$ cat src/rtl/count_stream_monitor_pkg.sv
// Shared definitions for the counter-stream monitor: sample width, FSM states,
// event record layout and the next-value predictor.
package count_stream_monitor_pkg;

    localparam int              CNT_W   = 4;
    localparam logic [CNT_W-1:0] CNT_MAX = 4'hF;
    localparam int              EVT_W   = 2 * CNT_W;

    typedef enum logic {
        ST_UNPRIMED = 1'b0,
        ST_TRACK    = 1'b1
    } state_e;

    // One logged discontinuity: the sample before it and the sample at it.
    typedef struct packed {
        logic [CNT_W-1:0] from_val;
        logic [CNT_W-1:0] to_val;
    } evt_t;

    // Expected next counter value; the 4-bit add wraps 15 -> 0 naturally.
    function automatic logic [CNT_W-1:0] predict_next(input logic [CNT_W-1:0] prev);
        return prev + 4'd1;
    endfunction

endpackage

$ cat src/rtl/count_stream_monitor_sync_fifo.sv
// Show-ahead synchronous FIFO. Pointers carry one extra MSB so that equal
// indices can be told apart as empty (MSBs equal) or full (MSBs differ).
// A push while full is accepted only when a pop happens in the same cycle.
module sync_fifo #(
    parameter int WIDTH = 8,
    parameter int DEPTH = 4
) (
    input  logic             clk,
    input  logic             rst_n,
    input  logic             push,
    input  logic [WIDTH-1:0] din,
    output logic             full,
    input  logic             pop,
    output logic [WIDTH-1:0] dout,
    output logic             empty
);

    localparam int          AW      = $clog2(DEPTH);
    localparam logic [AW:0] PTR_ONE = 1;

    logic [AW:0]      wr_ptr_q, wr_ptr_d;
    logic [AW:0]      rd_ptr_q, rd_ptr_d;
    logic [WIDTH-1:0] mem_q [DEPTH];
    logic [WIDTH-1:0] mem_d [DEPTH];
    logic             do_push;
    logic             do_pop;

    assign empty   = (wr_ptr_q == rd_ptr_q);
    assign full    = (wr_ptr_q[AW] != rd_ptr_q[AW]) &&
                     (wr_ptr_q[AW-1:0] == rd_ptr_q[AW-1:0]);
    assign do_pop  = pop && !empty;
    assign do_push = push && (!full || do_pop);
    assign dout    = mem_q[rd_ptr_q[AW-1:0]];

    // Next pointer and storage values for the accepted push/pop.
    always_comb begin
        // NOTE: every combinational output gets a default first so no path leaves it unassigned (no latch).
        wr_ptr_d = wr_ptr_q;
        rd_ptr_d = rd_ptr_q;
        mem_d    = mem_q;
        if (do_push) begin
            mem_d[wr_ptr_q[AW-1:0]] = din;
            wr_ptr_d                = wr_ptr_q + PTR_ONE;
        end
        if (do_pop) begin
            rd_ptr_d = rd_ptr_q + PTR_ONE;
        end
    end

    // Pointer registers; reset empties the FIFO.
    always_ff @(posedge clk or negedge rst_n) begin
        // NOTE: sequential state is updated with non-blocking assignments only.
        if (!rst_n) begin
            wr_ptr_q <= '0;
            rd_ptr_q <= '0;
        end else begin
            wr_ptr_q <= wr_ptr_d;
            rd_ptr_q <= rd_ptr_d;
        end
    end

    // Storage array.
    always_ff @(posedge clk) begin
        // NOTE: storage is deliberately not reset; the pointers alone define which entries are valid.
        mem_q <= mem_d;
    end

endmodule

$ cat src/rtl/count_stream_monitor.sv
// Consumer of the modulo-16 counter stream. Predicts each sample as prev+1,
// logs discontinuities into an event FIFO, counts natural 15->0 wraps and
// flags samples whose zero flag disagrees with the value.
module count_stream_monitor
    import count_stream_monitor_pkg::*;
#(
    parameter int DEPTH  = 4,
    parameter int WRAP_W = 8
) (
    input  logic              clk,
    input  logic              rst_n,
    input  logic [CNT_W-1:0]  number,
    input  logic              zero,
    input  logic              clr,
    output logic              evt_valid,
    input  logic              evt_ready,
    output logic [CNT_W-1:0]  evt_from,
    output logic [CNT_W-1:0]  evt_to,
    output logic [WRAP_W-1:0] wrap_cnt,
    output logic              zero_err,
    output logic              ovf
);

    localparam logic [WRAP_W-1:0] WRAP_MAX = '1;
    localparam logic [WRAP_W-1:0] WRAP_ONE = 1;

    state_e            state_q, state_d;
    logic [CNT_W-1:0]  prev_q, prev_d;
    logic [WRAP_W-1:0] wrap_cnt_q, wrap_cnt_d;
    logic              zero_err_q, zero_err_d;
    logic              ovf_q, ovf_d;

    logic              push;
    evt_t              push_evt;
    evt_t              head_evt;
    logic              fifo_full;
    logic              fifo_empty;
    logic              pop;

    assign pop       = evt_valid && evt_ready;
    assign evt_valid = !fifo_empty;
    // With nothing queued the head is meaningless; present zeros instead of stale storage.
    assign evt_from  = fifo_empty ? '0 : head_evt.from_val;
    assign evt_to    = fifo_empty ? '0 : head_evt.to_val;
    assign wrap_cnt  = wrap_cnt_q;
    assign zero_err  = zero_err_q;
    assign ovf       = ovf_q;

    // Next state: priming, prediction, event push, wrap count and sticky flags.
    always_comb begin
        state_d           = state_q;
        prev_d            = number;
        wrap_cnt_d        = wrap_cnt_q;
        zero_err_d        = zero_err_q;
        ovf_d             = ovf_q;
        push              = 1'b0;
        push_evt.from_val = prev_q;
        push_evt.to_val   = number;

        unique case (state_q)
            ST_UNPRIMED: begin
                state_d = ST_TRACK;
            end
            ST_TRACK: begin
                if (number != predict_next(prev_q)) begin
                    push = 1'b1;
                end else if (prev_q == CNT_MAX && wrap_cnt_q != WRAP_MAX) begin
                    wrap_cnt_d = wrap_cnt_q + WRAP_ONE;
                end
            end
            default: state_d = ST_UNPRIMED;
        endcase

        if (zero != (number == '0)) begin
            zero_err_d = 1'b1;
        end
        // A push into a full FIFO survives only if the head leaves this cycle.
        if (push && fifo_full && !pop) begin
            ovf_d = 1'b1;
        end
        if (clr) begin
            wrap_cnt_d = '0;
            zero_err_d = 1'b0;
            ovf_d      = 1'b0;
        end
    end

    // Monitor state registers.
    always_ff @(posedge clk or negedge rst_n) begin
        if (!rst_n) begin
            state_q    <= ST_UNPRIMED;
            prev_q     <= '0;
            wrap_cnt_q <= '0;
            zero_err_q <= 1'b0;
            ovf_q      <= 1'b0;
        end else begin
            state_q    <= state_d;
            prev_q     <= prev_d;
            wrap_cnt_q <= wrap_cnt_d;
            zero_err_q <= zero_err_d;
            ovf_q      <= ovf_d;
        end
    end

    sync_fifo #(
        .WIDTH (EVT_W),
        .DEPTH (DEPTH)
    ) u_fifo (
        .clk   (clk),
        .rst_n (rst_n),
        .push  (push),
        .din   (push_evt),
        .full  (fifo_full),
        .pop   (pop),
        .dout  (head_evt),
        .empty (fifo_empty)
    );

endmodule

$ cat config.mk
export PLATFORM = asap7
export DESIGN_NAME = count_stream_monitor
export DESIGN_NICKNAME = d
export VERILOG_FILES = /design/src/rtl/count_stream_monitor_pkg.sv /design/src/rtl/count_stream_monitor_sync_fifo.sv /design/src/rtl/count_stream_monitor.sv
export SDC_FILE = /design/constraint.sdc
export NUM_CORES = 1
export LEC_CHECK = 0
export BUFFER_PORTS_ARGS = -buffer_cell BUFx2_ASAP7_75t_R
export CORE_MARGIN = 1.2
export CORE_UTILIZATION = 35
export CORNER = BC
export DETAILED_ROUTE_END_ITERATION = 10
export PLACE_DENSITY = 0.5
export SYNTH_ARGS = -nofsm -noshare
export SYNTH_HDL_FRONTEND = slang
export SYNTH_SLANG_ARGS = --single-unit
$ cat constraint.sdc
# times in ps, capacitances in fF
create_clock -name clk -period 550 [get_ports clk]
set_input_delay 110 -clock clk [delete_from_list [all_inputs] [get_ports clk]]
set_output_delay 110 -clock clk [all_outputs]
set_load 10 [all_outputs]
$ cat asap7_excerpts/config.mk
# Some lines of asap7/config.mk
# A value set with ?= is a default, which the design's own settings replace.
export DONT_USE_CELLS          = *x1p*_ASAP7* *xp*_ASAP7*
export DONT_USE_CELLS          += SDF* ICG*
export PLACE_DENSITY ?= 0.60
export MIN_ROUTING_LAYER       ?= M2
export MIN_CLK_ROUTING_LAYER   ?= M4
export MAX_ROUTING_LAYER       ?= M7
$ cat asap7_excerpts/tech.lef
# Some lines of asap7/lef/asap7_tech_1x_201209.lef
LAYER M1
  TYPE ROUTING ;
  DIRECTION VERTICAL ;
  PITCH 0.036 ;
  WIDTH 0.018 ;
END M1
LAYER M2
  TYPE ROUTING ;
  DIRECTION HORIZONTAL ;
  WIDTH 0.018 ;
  PITCH 0.045 0.036 ;
END M2
LAYER M3
  TYPE ROUTING ;
  DIRECTION VERTICAL ;
  PITCH 0.036 ;
  WIDTH 0.018 ;
END M3
LAYER M4
  TYPE ROUTING ;
  DIRECTION HORIZONTAL ;
  PITCH 0.048 ;
  WIDTH 0.024 ;
END M4
LAYER M5
  TYPE ROUTING ;
  DIRECTION VERTICAL ;
  PITCH 0.048 ;
  WIDTH 0.024 ;
END M5
LAYER M6
  TYPE ROUTING ;
  DIRECTION HORIZONTAL ;
  PITCH 0.064 ;
  WIDTH 0.032 ;
END M6
LAYER M7
  TYPE ROUTING ;
  DIRECTION VERTICAL ;
  PITCH 0.064 ;
  WIDTH 0.032 ;
  TYPE ROUTING ;
  DIRECTION VERTICAL ;
END M7
# Some lines of asap7/lef/asap7sc7p5t_28_R_1x_220121a.lef
SITE asap7sc7p5t
  CLASS CORE ;
  SIZE 0.054 BY 0.270 ;
END asap7sc7p5t
$ cat asap7_excerpts/setRC.tcl
# Some lines of asap7/setRC.tcl
# kohm/um and fF/um, for estimates until the routed wires are extracted.
set_layer_rc -layer M2 -resistance 4.62311E-02 -capacitance 1.84542E-01
set_layer_rc -layer M3 -resistance 3.63251E-02 -capacitance 1.53955E-01
set_layer_rc -layer M4 -resistance 2.03083E-02 -capacitance 1.89434E-01
set_layer_rc -layer M5 -resistance 1.93005E-02 -capacitance 1.71593E-01
set_layer_rc -layer M6 -resistance 1.18619E-02 -capacitance 1.76146E-01
set_layer_rc -layer M7 -resistance 1.25311E-02 -capacitance 1.47030E-01
set_wire_rc -signal -resistance 3.23151E-02 -capacitance 1.73323E-01
set_wire_rc -clock -resistance 5.13971E-02 -capacitance 1.44549E-01
$ cat asap7_excerpts/cells.lib
/* Excerpt of the cell library that the flow read, with its values unchanged. It holds, for a
   selection of cell families, the type with the most instances after synthesis (run 1). Some cells
   of the worst setup path after synthesis (run 1) are included. Delay tables are given for some
   arcs of that path, cut to the rows and columns near its slews and loads. Where several tables fit
   an arc's edges, the slowest sets its delay; tables that set no delay on this path are left out.
   The other tables are samples, cut to their first index points. Units and nominal conditions, the
   same in each file, are given once. Other cells, attributes and tables are omitted. */
/* asap7/lib/NLDM/asap7sc7p5t_AO_RVT_FF_nldm_211120.lib.gz */
library (asap7sc7p5t_AO_RVT_FF_nldm_211120) {
  delay_model : table_lookup;
  capacitive_load_unit (1,ff);
  leakage_power_unit : "1pW";
  time_unit : "1ps";
  voltage_unit : "1V";
  input_threshold_pct_fall : 50;
  input_threshold_pct_rise : 50;
  nom_temperature : 0;
  nom_voltage : 0.77;
  output_threshold_pct_fall : 50;
  output_threshold_pct_rise : 50;
  slew_lower_threshold_pct_fall : 10;
  slew_lower_threshold_pct_rise : 10;
  slew_upper_threshold_pct_fall : 90;
  slew_upper_threshold_pct_rise : 90;
  operating_conditions (PVT_0P77V_0C) {
    process : 1;
    temperature : 0;
    voltage : 0.77;
  }
  cell (AO21x1_ASAP7_75t_R) {
    area : 0.08748;
    leakage_power () {
      value : 82.0151;
    }
    pin (Y) {
      direction : output;
      function : "(A1 * A2) + (B)";
    }
    pin (A1) {
      direction : input;
      capacitance : 0.620008;
    }
    pin (A2) {
      direction : input;
      capacitance : 0.634173;
    }
    pin (B) {
      direction : input;
      capacitance : 0.634463;
    }
  }
}
/* asap7/lib/NLDM/asap7sc7p5t_INVBUF_RVT_FF_nldm_220122.lib.gz */
library (asap7sc7p5t_INVBUF_RVT_FF_nldm_211120) {
  lu_table_template (delay_template_7x7_x1) {
    variable_1 : input_net_transition;
    variable_2 : total_output_net_capacitance;
  }
  cell (BUFx2_ASAP7_75t_R) {
    area : 0.0729;
    pin (Y) {
      direction : output;
      function : "A";
      timing () {
        related_pin : "A";
        timing_sense : positive_unate;
        timing_type : combinational;
        cell_fall (delay_template_7x7_x1) {
          index_1 ("5, 10, 20, 40");
          index_2 ("5.76, 11.52, 23.04");
          values ( \
            "19.421, 26.363, 39.8217", \
            "21.0313, 27.9712, 41.4448", \
            "24.1683, 31.066, 44.5322", \
            "29.1814, 36.1697, 49.6531" \
          );
        }
      }
    }
    pin (A) {
      direction : input;
      capacitance : 0.577042;
    }
  }
  cell (INVx1_ASAP7_75t_R) {
    area : 0.04374;
    leakage_power () {
      value : 32.6162;
    }
    pin (Y) {
      direction : output;
      function : "!A";
    }
    pin (A) {
      direction : input;
      capacitance : 0.683716;
    }
  }
}
/* asap7/lib/NLDM/asap7sc7p5t_OA_RVT_FF_nldm_211120.lib.gz */
library (asap7sc7p5t_OA_RVT_FF_nldm_211120) {
  lu_table_template (delay_template_7x7_x1) {
    variable_1 : input_net_transition;
    variable_2 : total_output_net_capacitance;
  }
  cell (OA211x2_ASAP7_75t_R) {
    area : 0.11664;
    leakage_power () {
      value : 109.87;
    }
    pin (Y) {
      direction : output;
      function : "(A1 * B * C) + (A2 * B * C)";
    }
    pin (A1) {
      direction : input;
      capacitance : 0.541166;
    }
    pin (A2) {
      direction : input;
      capacitance : 0.570419;
    }
    pin (B) {
      direction : input;
      capacitance : 0.437017;
    }
    pin (C) {
      direction : input;
      capacitance : 0.447261;
    }
  }
  cell (OA21x2_ASAP7_75t_R) {
    area : 0.10206;
    pin (Y) {
      direction : output;
      function : "(A1 * B) + (A2 * B)";
      timing () {
        related_pin : "B";
        timing_sense : positive_unate;
        timing_type : combinational;
        when : "(A1 * !A2)";
        cell_fall (delay_template_7x7_x1) {
          index_1 ("20, 40, 80");
          index_2 ("5.76, 11.52");
          values ( \
            "23.1649, 30.0666", \
            "27.8848, 34.8689", \
            "34.4915, 41.5522" \
          );
        }
      }
    }
    pin (A1) {
      direction : input;
      capacitance : 0.618357;
    }
    pin (A2) {
      direction : input;
      capacitance : 0.64849;
    }
    pin (B) {
      direction : input;
      capacitance : 0.636321;
    }
  }
}
/* asap7/lib/NLDM/asap7sc7p5t_SIMPLE_RVT_FF_nldm_211120.lib.gz */
library (asap7sc7p5t_SIMPLE_RVT_FF_nldm_250407) {
  lu_table_template (delay_template_7x7) {
    variable_1 : input_net_transition;
    variable_2 : total_output_net_capacitance;
  }
  cell (AND3x1_ASAP7_75t_R) {
    area : 0.08748;
    cell_leakage_power : 64.4823;
    leakage_power () {
      value : 64.4823;
    }
    pin (Y) {
      direction : output;
      function : "(A * B * C)";
    }
    pin (A) {
      direction : input;
      capacitance : 0.653322;
    }
    pin (B) {
      direction : input;
      capacitance : 0.612447;
    }
    pin (C) {
      direction : input;
      capacitance : 0.645417;
    }
  }
  cell (OR3x1_ASAP7_75t_R) {
    area : 0.08748;
    pin (Y) {
      direction : output;
      function : "(A) + (B) + (C)";
      timing () {
        related_pin : "B";
        timing_sense : positive_unate;
        timing_type : combinational;
        cell_fall (delay_template_7x7) {
          index_1 ("5, 10");
          index_2 ("0.72, 1.44, 2.88");
          values ( \
            "19.2169, 21.7814, 26.0397", \
            "20.2748, 22.8326, 27.0857" \
          );
        }
      }
    }
    pin (A) {
      direction : input;
      capacitance : 0.653695;
    }
    pin (B) {
      direction : input;
      capacitance : 0.613187;
    }
    pin (C) {
      direction : input;
      capacitance : 0.646268;
    }
  }
  cell (XOR2x2_ASAP7_75t_R) {
    area : 0.16038;
    pin (Y) {
      direction : output;
      function : "(A * !B) + (!A * B)";
      timing () {
        related_pin : "A";
        timing_sense : non_unate;
        timing_type : combinational;
        cell_fall (delay_template_7x7) {
          index_1 ("20, 40, 80, 160");
          index_2 ("1.44, 2.88");
          values ( \
            "23.4707, 26.0325", \
            "28.8609, 31.5017", \
            "36.4853, 39.239", \
            "47.3014, 50.3441" \
          );
        }
      }
    }
    pin (A) {
      direction : input;
      capacitance : 0.995826;
    }
    pin (B) {
      direction : input;
      capacitance : 1.08174;
    }
  }
}
/* asap7/lib/NLDM/asap7sc7p5t_SEQ_RVT_FF_nldm_220123.lib */
library (asap7sc7p5t_SEQ_RVT_FF_nldm_220123) {
  lu_table_template (delay_template_7x7) {
    variable_1 : input_net_transition;
    variable_2 : total_output_net_capacitance;
  }
  power_lut_template (passive_power_template_7x1) {
    variable_1 : input_transition_time;
  }
  cell (DFFASRHQNx1_ASAP7_75t_R) {
    area : 0.37908;
    pin (QN) {
      direction : output;
      function : "IQN";
      timing () {
        related_pin : "CLK";
        timing_sense : non_unate;
        timing_type : rising_edge;
        cell_rise (delay_template_7x7) {
          index_1 ("5, 10");
          index_2 ("2.88, 5.76");
          values ( \
            "46.3054, 55.9834", \
            "47.8334, 57.5094" \
          );
        }
      }
    }
    pin (CLK) {
      direction : input;
      capacitance : 0.503152;
    }
    pin (D) {
      direction : input;
      capacitance : 0.623429;
    }
    pin (RESETN) {
      direction : input;
      capacitance : 0.802909;
    }
    pin (SETN) {
      direction : input;
      capacitance : 1.16446;
    }
    ff (IQN,IQNN) {
      clear : "!SETN";
      clocked_on : "CLK";
      next_state : "!D";
      preset : "!RESETN";
    }
  }
  cell (DFFHQNx1_ASAP7_75t_R) {
    area : 0.2916;
    leakage_power () {
      value : 150.698;
    }
    pin (QN) {
      direction : output;
      function : "IQN";
    }
    pin (CLK) {
      direction : input;
      capacitance : 0.52201;
      internal_power () {
        when : "(!D * !QN)";
        fall_power (passive_power_template_7x1) {
          index_1 ("5, 10, 20");
          values ( \
            "0.729938, 0.724046, 0.718802" \
          );
        }
      }
    }
    pin (D) {
      direction : input;
      capacitance : 0.62135;
    }
    ff (IQN,IQNN) {
      clocked_on : "CLK";
      next_state : "!D";
    }
  }
}
# Cells and area after synthesis (run 1), for the excerpt's cell types

Cells by type:

| cell type        | number | total area (sq um) |
|---|---|---|
| INVx1            | 40     | 1.750 |
| AND3x1           | 36     | 3.149 |
| DFFHQNx1         | 32     | 9.331 |
| DFFASRHQNx1      | 21     | 7.961 |
| OA211x2          | 21     | 2.449 |
| AO21x1           | 21     | 1.837 |
| OA21x2           | 12     | 1.225 |
| BUFx2            | 12     | 0.875 |
| OR3x1            | 5      | 0.437 |
| XOR2x2           | 4      | 0.642 |
| other types (20) | 91     | 10.308 |
| all cells        | 295    | 39.964 |

# Slew, load and delay along the worst setup path after synthesis (run 1)

OpenSTA, ideal clock, no wires.

Path kind: register -> output
Launch clock arrival: 0.0 ps

Arc by arc:

| cell type   | timing arc | transitions | input slew (ps) | fanout | load (fF) | cell delay (ps) | arrival at the output (ps) |
|---|---|---|---|---|---|---|---|
| DFFASRHQNx1 | CLK->QN    | rise->rise  | 0.0             | 10     | 5.18      | 52.5            | 52.5 |
| XOR2x2      | A->Y       | rise->fall  | 40.5            | 2      | 1.23      | 28.6            | 81.1 |
| OR3x1       | B->Y       | fall->fall  | 8.8             | 2      | 1.21      | 21.8            | 102.8 |
| BUFx2       | A->Y       | fall->fall  | 11.0            | 10     | 16.12     | 33.7            | 136.5 |
| OA21x2      | B->Y       | fall->fall  | 42.4            | 1      | 10.00     | 33.4            | 169.9 |

Arrival: 169.9 ps
Data required time: 440.0 ps
Slack: 270.1 ps

==> flow_summary.ini, run 1 <==
[grt]
grt_pass1_wl_mm = 1.159
first_global_vias = 2337
grtUsageTotal = 0.05412
grt-ovfl-total = 0
grt_max_degree = 54

[route]
drtAntennaViolNets = 0
drc = 0
totalWireLength_um = 718
dr.pass1.iters = 2
post_drt_wl_per_cell_um = 1.760
num_vias = 2537
drt_iter0_drc = 74
avgViaCountPerCell = 6.218

[worst_setup_path]
r2r_cells = 5
worstSetupStartpoint = u_fifo.rd_ptr_q[1]
crit_required_ps = 440
endpoint = evt_from[2]
end_kind = output port
arrival_ps = 255
start_kind = flip-flop
r2r-start = prev_q[1]
cp_max_fo = 35
r2r_end = u_fifo.wr_ptr_q[2]
rrSetupSlack_ps = 224
path_class = reg -> out

[timing]
finalHoldViolations = 0
setup_slack_ps = 185.4
setup_viol = 0
rsz0062_at_grt = no
post-route-period-util = 0.6629
fmax_ghz = 2.743
worst_pin_slew_ps = 166.6
finalClockSkew_ps = 4.354
slew-limit-headroom = 0.4793
timing.final.max_slew_violations = 0
setup_tns_ps = 0
min_period_ps = 364.6

[logic_synthesis]
seq_area_frac_synth = 0.4327
synth_ff_type = DFFHQNx1
avgSynthCellArea_um2 = 0.1355
yosysUniqueCellTypes = 30
synth_seq_cells = 53
yosys_warnings = 1
syn_area_um2 = 39.96
async_reset_ff_frac = 0.3962
synth_cells = 295

[floorplanning]
die-height_um = 13.09
design.die.area_um2 = 171.2
dieWidth_um = 13.09
core_um2 = 112.0
ios = 28
rows = 39
start_util = 0.3568

[clock_network]
postCtsSetupBuffers = 0
ctsHoldBuffers = 0
cts_buffer_depth = 2
htree_levels = 2
clkTransAtPathRegs_ps = 23
clkLatencyLatePin_ps = 45
cts_tree = done
cts_buffers = 5
cts_resized = 0
cts.sinks = 53
root_buffer = BUFx4

[layout]
syn_to_final_growth_pct = 9.631
fill_cells = 589
post-route-util = 0.3911
seq_area_um2 = 17.29
multi_input_area_um2 = 18.72
fin_nets = 338
drive_gt1_frac = 0.2697
instances_no_fill = 408
diodes = 0

[place]
gp_congestion = 0.5247
dp_slack_ps = 182.6
io_buffers = 27
dp.final_hpwl_um = 523.2
dp.cells = 400

[worst_hold_path]
hold_path.class = reg -> reg

[power]
peakVddDrop_uv = 5885
p_leak_nw = 22.96
power_density_nw_per_um2 = 17340

[job]
cap_viol_max_count = 0

[status]
outcome = finished, final reports clean
[how the worst min path moves through the flow]
stage | startpoint | end | depth (start not counted)
5_1_grt | u_fifo.mem_q[15] | u_fifo.mem_q[15] | 1
3_5_place_dp | u_fifo.mem_q[15] | u_fifo.mem_q[15] | 1
6_report | u_fifo.mem_q[15] | u_fifo.mem_q[15] | 1
2_1_floorplan | u_fifo.mem_q[12] | u_fifo.mem_q[12] | 1
4_1_cts | u_fifo.mem_q[15] | u_fifo.mem_q[15] | 1
3_3_place_gp | u_fifo.mem_q[15] | u_fifo.mem_q[15] | 1
[metrics by stage]
stage               total power, W  area (um2)  hold slack, ps
detailed placement       0.0006942       43.05           36.29
global route             0.0007882       43.81           37.54
finish                   0.0007597       43.81           36.33
global placement         0.0006926       43.05           36.23
floorplan                0.0006433       40.88           35.17
CTS                      0.0007666       43.81           36.79
[routing by layer]
metal | GRT usage | wire (um) | vias to the layer above
M3 | 0.09928 | 321 | 85
M5 | 0.01410 | 15 | 0
M1 | - | - | 1045
M6 | 0 | 0 | 0
M7 | 0 | 0 | -
M4 | 0.01652 | 44 | 16
M2 | 0.1355 | 337 | 1391
[flip-flops by register name, summed over array words and instances, names as in the netlist]
name	count
u_fifo.mem_q	32
wrap_cnt	8
prev_q	4
u_fifo.rd_ptr_q	3
u_fifo.wr_ptr_q	3
ovf	1
state_q	1
zero_err	1
[placed cells by master (no fill, tap or decap), drive strengths merged, types with 4 or more instances in the layout]
cell type | Yosys | final
INV | 40 | 42
AND3 | 36 | 36
BUF | 22 | 34
DFFHQN | 32 | 32
TIEHI | 1 | 22
NAND2 | 22 | 22
OA211 | 21 | 21
AO21 | 21 | 21
DFFASRHQN | 21 | 21
AOI21 | 17 | 17
OA21 | 12 | 12
OR4 | 9 | 9
XNOR2 | 7 | 7
OAI21 | 6 | 6
OR3 | 5 | 5
NOR2 | 5 | 5
XOR2 | 4 | 4
[synth_stat cells (all sizes together), types with 2 or more instances]
cell	instances	area, um2
XOR2	4	0.6415
OA211	21	2.449
XNOR2	7	1.123
AOI21	17	1.983
BUF	22	2.158
OR3	5	0.4374
DFFHQN	32	9.331
DFFASRHQN	21	7.961
INV	40	1.750
AND4	2	0.2041
AO21	21	1.837
OR5	3	0.3499
NOR2	5	0.4374
OR4	9	0.9185
OA21	12	1.225
AND3	36	3.149
NAND2	22	2.158
AND2	3	0.2624
NOR3	2	0.3208
OAI21	6	0.6998
[critical path, stage by stage (launching register included)]
cell         delay (ps)
DFFASRHQNx1          42
BUFx3                37
XOR2x2               36
OR3x1                42
OA21x2               23
BUFx2                25
[report_power, final]
group,switching (W),internal (W)
clock,0.0000488,0.0000269
combinational,0.000237,0.000181
sequential,0.0000419,0.000224
total,0.000328,0.000432
[cell families after synthesis]
logic type / count (synthesis) / synth area share
AND/OR/NAND/NOR: 88 / 0.2083
flip-flops: 53 / 0.4327
buffers and inverters: 62 / 0.09777
XOR/XNOR: 11 / 0.04414
AO/OA/AOI/OAI: 80 / 0.2160
other: 1 / 0.001094
[layout make-up]
type,count,area share
Inverter,40,0.03993
Timing Repair Buffer,28,0.04692
Sequential cell,53,0.3947
Tie cell,22,0.02196
Multi-Input combinational cell,179,0.4273
Tap cell,78,0.05191
Clock inverter,2,0.003993
Clock buffer,6,0.01331
No activity file was read; power rests on OpenSTA's default activity.
==> inputs of run 2 (changes only) <==
- PLACE_DENSITY: 0.5 -> 0.52
- clock period: 550 -> 300 ps (I/O delays scaled with it)
==> run 2 against run 1 <==
Sequential power increased by 82%. Final cell count rose by 2.0%. Utilization is 1.1 points higher. Clock power up 140%. Critical path type unchanged.
==> flow_summary.ini, run 2 (synthesis gave the netlist of run 1 again) <==
[status]
outcome = finished, final reports clean

[timing]
setup_slack_ps = 17.27
finalClockSkew_ps = 3.349
fmax_ghz = 3.537
timing.final.max_slew_violations = 0
min_period_ps = 282.7
worst_pin_slew_ps = 76.34
rsz0062_at_grt = no
finalHoldViolations = 0
post-route-period-util = 0.9424
setup_tns_ps = 0
setup_viol = 0
slew-limit-headroom = 0.7614

[power]
power_density_nw_per_um2 = 32450
peakVddDrop_uv = 11600
p_leak_nw = 24.23

[layout]
syn_to_final_growth_pct = 12.66
fill_cells = 578
largest_register = u_fifo.mem_q
layout_commonest_cell = INVx1
diodes = 0
largest_reg_flops = 32
instances_no_fill = 416
multi_input_area_um2 = 18.72
layout_common_cells = 40 x INVx1, 36 x AND3x1, 32 x DFFHQNx1, 27 x BUFx2, 22 x TIEHIx1
fin_nets = 346
drive_gt1_frac = 0.2870
seq_area_um2 = 17.29

[clock_network]
htree_levels = 2
clkLatencyLatePin_ps = 45
clkTransAtPathRegs_ps = 23
cts_tree = done
cts_buffer_depth = 2
cts_buffers = 5
cts_resized = 0
cts.sinks = 53
ctsHoldBuffers = 0
root_buffer = BUFx4

[worst_setup_path]
worst-path-buf-inv = 1
slowest_stage = DFFASRHQNx1
start_kind = flip-flop
path_class = reg -> out
crit_path_max_incr_delay_ps = 59
crit_required_ps = 240
arrival_ps = 223
end_kind = output port
critPathTopFamily = flip-flops
cp_max_fo = 11
timing.critical_path.cells = XOR2x2, OR3x1, OA21x2, BUFx2

[grt]
grt_pass1_wl_mm = 1.217
first_global_vias = 2458
grt_max_degree = 29
grtUsageTotal = 0.05587
grt-ovfl-total = 0

[place]
dp.cells = 404
dp_slack_ps = 33.16
gp_congestion = 0.5362
io_buffers = 27
dp.final_hpwl_um = 530.4

[floorplanning]
die-height_um = 13.09
rows = 39
design.die.area_um2 = 171.2
dieWidth_um = 13.09
start_util = 0.3568
ios = 28
core_um2 = 112.0

[job]
cap_viol_max_count = 0

[route]
drc = 0
totalWireLength_um = 750
drtAntennaViolNets = 0
num_vias = 2666
avgViaCountPerCell = 6.409
dr.pass1.iters = 4
post_drt_wl_per_cell_um = 1.803
drt_iter0_drc = 53

[worst_hold_path]
hold_path.class = in -> reg
[run 2: area by class of cell]
type | instances | share of cell area
Clock buffer | 7 | 0.02364
Inverter | 40 | 0.03886
Tap cell | 78 | 0.05052
Clock inverter | 1 | 0.001943
Tie cell | 22 | 0.02137
Sequential cell | 53 | 0.3841
Timing Repair Buffer | 36 | 0.06380
Multi-Input combinational cell | 179 | 0.4158
[run 2: report_power, final]
part | switching, W | internal (W) | leakage (nW)
Clock | 0.0000895 | 0.0000947 | 0.989
Sequential | 0.0000739 | 0.000411 | 7.11
Combinational | 0.000445 | 0.000347 | 16.1
[run 2: worst paths after layout]
| check | startpoint | end | slack [ps] | depth (start not counted) |
|---|---|---|---|---|
| setup / recovery | u_fifo.wr_ptr_q[0] | evt_from[0] | 17 | 4 |
| hold / removal | clr | wrap_cnt[7] | 17 | 2 |
| setup reg to reg | prev_q[1] | wrap_cnt[6] | 58 | 6 |
| hold reg to reg | u_fifo.mem_q[13] | u_fifo.mem_q[13] | 37 | 1 |
| max in group asynchronous | rst_n | prev_q[1] | 260 | 1 |
| min in group asynchronous | rst_n | u_fifo.rd_ptr_q[2] | 21 | 1 |
[run 2: metrics by stage]
| step | hold slack, ps | instance area [um2] | utilization | power, W |
|---|---|---|---|---|
| floorplan | 35.17 | 40.88 | - | 0.001179 |
| global placement | 36.17 | 43.52 | 0.3885 | 0.001278 |
| detailed placement | 36.50 | 43.52 | 0.3885 | 0.001280 |
| CTS | 16.55 | 45.02 | 0.4019 | 0.001475 |
| global route | 15.64 | 45.02 | 0.4019 | 0.001516 |
| finish | 17.37 | 45.02 | 0.4019 | 0.001461 |
[run 2: per-layer routing]
layer / wire, um / global-route usage / up-vias
M7: 0 / 0 / -
M6: 0 / 0 / 0
M5: 17 / 0.01386 / 0
M4: 47 / 0.01935 / 18
M3: 348 / 0.1074 / 92
M2: 336 / 0.1326 / 1495
M1: - / - / 1061
[run 2: what timing repair did]
item / in CTS / in global routing
endpoints found under the hold margin: 0 / 0
setup endpoints to repair: 8 / 0
setup buffers: 4 / 0
==> inputs of run 3 (changes only) <==
- PLACE_DENSITY: 0.52 -> 0.51
- SYNTH_HIERARCHICAL: not set -> 1
- SYNTH_MINIMUM_KEEP_SIZE: not set -> 0
==> run 3 against run 2 <==
Area after synthesis grew 4.4%. Maximum frequency shrank 2.3%. Combinational power grew 25%. Critical endpoint is now evt_to[0]. Clock skew grew 0.074 ps. Clock power shrank 25%.
==> flow_summary.ini, run 3 <==
[route]
drc = 0
drtAntennaViolNets = 0
drt_iter0_drc = 76
num_vias = 2826
totalWireLength_um = 839
avgViaCountPerCell = 6.197
post_drt_wl_per_cell_um = 1.840
dr.pass1.iters = 3

[job]
cap_viol_max_count = 0

[clock_network]
cts.sinks = 53
root_buffer = BUFx4
clkTransAtPathRegs_ps = 23
clkLatencyLatePin_ps = 45
cts_buffer_depth = 2
htree_levels = 2
cts_buffers = 5
cts_tree = done

[logic_synthesis]
synth.area.top_cells = DFFHQNx1 22%, DFFASRHQNx1 19%, AND3x1 6.7%, INVx1 6.0%, AO21x2 5.1%
synth_seq_cells = 53
syn_area_um2 = 41.73
yosysTopAreaCellShare = 0.2236
yosys.area_share.simple = 0.2372
yosys-top-cells-count = 57 x INVx1, 32 x AND3x1, 32 x DFFHQNx1
seq_area_frac_synth = 0.4144
synth_top_cell_by_area = DFFHQNx1
synth_cells = 325
synth_comb_area_leader = simple AND/OR/NAND/NOR gates
synth_adder_area_share = 0
yosysUniqueCellTypes = 38
synth_ff_type = DFFHQNx1
async_reset_ff_frac = 0.3962
avgSynthCellArea_um2 = 0.1284
synthXorXnorAreaFrac = 0.04682
synth_most_common_cell = INVx1
synth_compound_area_frac = 0.1873
yosys_warnings = 33

[layout]
instances_no_fill = 456
design_area_um2 = 47.34
layout_commonest_cell = INVx1
largest_reg_flops = 32
layout_common_cells = 57 x INVx1, 32 x AND3x1, 32 x DFFHQNx1, 24 x AO21x1, 22 x TIEHIx1
fin_nets = 386
fill_cells = 619
diodes = 0
drive_gt1_frac = 0.3360
syn_to_final_growth_pct = 13.45
largest_register = u_fifo/mem_q

[floorplanning]
ios = 28
rows = 39
design.die.area_um2 = 177.4
core_um2 = 114.3
dieWidth_um = 13.32
start_util = 0.3651
die-height_um = 13.32

[grt]
grt_pass1_wl_mm = 1.333
grt-ovfl-total = 0
grt_max_degree = 29
grt_use_m2 = 0.1394
grtUsageTotal = 0.05789
first_global_vias = 2669
grt.busiest_layer = M2
global_route.usage.m3 = 0.1107
m4_usage = 0.01797

[worst_setup_path]
worst-path-buf-inv = 4
slowest_stage = DFFASRHQNx1
path_class = reg -> out
cp_max_fo = 5
timing.critical_path.cells = XOR2x1, OR3x1, INVx1, INVx2, BUFx3, AND2x2, BUFx4f
critPathTopFamily = buffers and inverters
arrival_ps = 229
end_kind = output port
rrSetupSlack_ps = 27
crit_required_ps = 240
crit_path_max_incr_delay_ps = 55
start_kind = flip-flop

[place]
dp.cells = 444
dp_slack_ps = 8.474
gp_congestion = 0.5507
dp.final_hpwl_um = 599.6
io_buffers = 27
placed_area_um2 = 45.82

[timing]
setup_slack_ps = 10.54
setup_viol = 0
finalHoldViolations = 0
finalClockSkew_ps = 3.423
post-route-period-util = 0.9649
worst_pin_slew_ps = 69.66
slew-limit-headroom = 0.7823
timing.final.max_slew_violations = 0
fmax_ghz = 3.455
min_period_ps = 289.5

[worst_hold_path]
hold_path.class = in -> reg

[power]
p_leak_nw = 26.46
peakVddDrop_uv = 15100
power_density_nw_per_um2 = 33720

[status]
outcome = finished, final reports clean
## run 3: cell count changes after synthesis, moves of 6 or more
cell	before	now
NOR2x1	5	14
OA211x2	21	10
NAND2x1	18	12
INVx1	40	57
AND2x2	3	13
AOI21x1	17	6
AO21x2	0	21
OR3x1	5	13
OAI21x1	6	0
## run 3: cells by family (layout without fill, tap and decap cells)
group                  after synthesis  after routing
AO/OA/AOI/OAI                       76             76
XOR/XNOR                            12             12
buffers and inverters               76            109
flip-flops                          53             53
other                                2             22
AND/OR/NAND/NOR                    106            106
## run 3: worst paths after layout
kind,from,to,cells past startpoint
max,u_fifo/rd_ptr_q[1],evt_to[0],7
min,number[0],prev_q[0],1
max reg2reg,prev_q[1],u_fifo/wr_ptr_q[2],9
min reg2reg,wrap_cnt[7],wrap_cnt[7],1
max in group asynchronous,rst_n,prev_q[1],1
min in group asynchronous,rst_n,wrap_cnt[1],1
## run 3: layer usage
metal,wire length (um),vias up
M1,-,1145
M2,378,1567
M3,393,99
M4,50,15
M5,16,0
M6,0,0
M7,0,-
## run 3: power breakdown
group	switching, W	leakage [nW]	internal (W)	total [W]
sequential	0.0000570	7.27	0.000415	0.000472
combinational	0.000522	18.7	0.000464	0.000987
clock	0.0000916	0.527	0.0000459	0.000138
## run 3: stage by stage
step,util,hold slack (ps),power [W],setup TNS [ps]
global placement,0.4009,41.96,0.001405,0
finish,0.4142,18.83,0.001596,0
global route,0.4142,17.07,0.001656,-2.120
floorplan,-,40.14,0.001321,0
detailed placement,0.4009,42.62,0.001404,0
CTS,0.4096,17.92,0.001549,0
## run 3: final cells by class
class	instances	area [um2]	area share
well taps	78	2.274	0.04804
multi-input cells	194	19.67	0.4155
inverters	58	2.566	0.05420
clock buffers	5	0.5103	0.01078
repair buffers	43	3.849	0.08131
clock inverters	3	0.2187	0.004620
tie cells	22	0.9623	0.02033
flip-flops and latches	53	17.29	0.3653
## run 3: what timing repair did
| action | in CTS | in global routing |
|---|---|---|
| resized for setup | 0 | 21 |
| setup buffers | 3 | 0 |
| pin swaps | 0 | 2 |
| setup endpoints to repair | 8 | 8 |
| hold buffers | 0 | 0 |
| cloned | 0 | 1 |
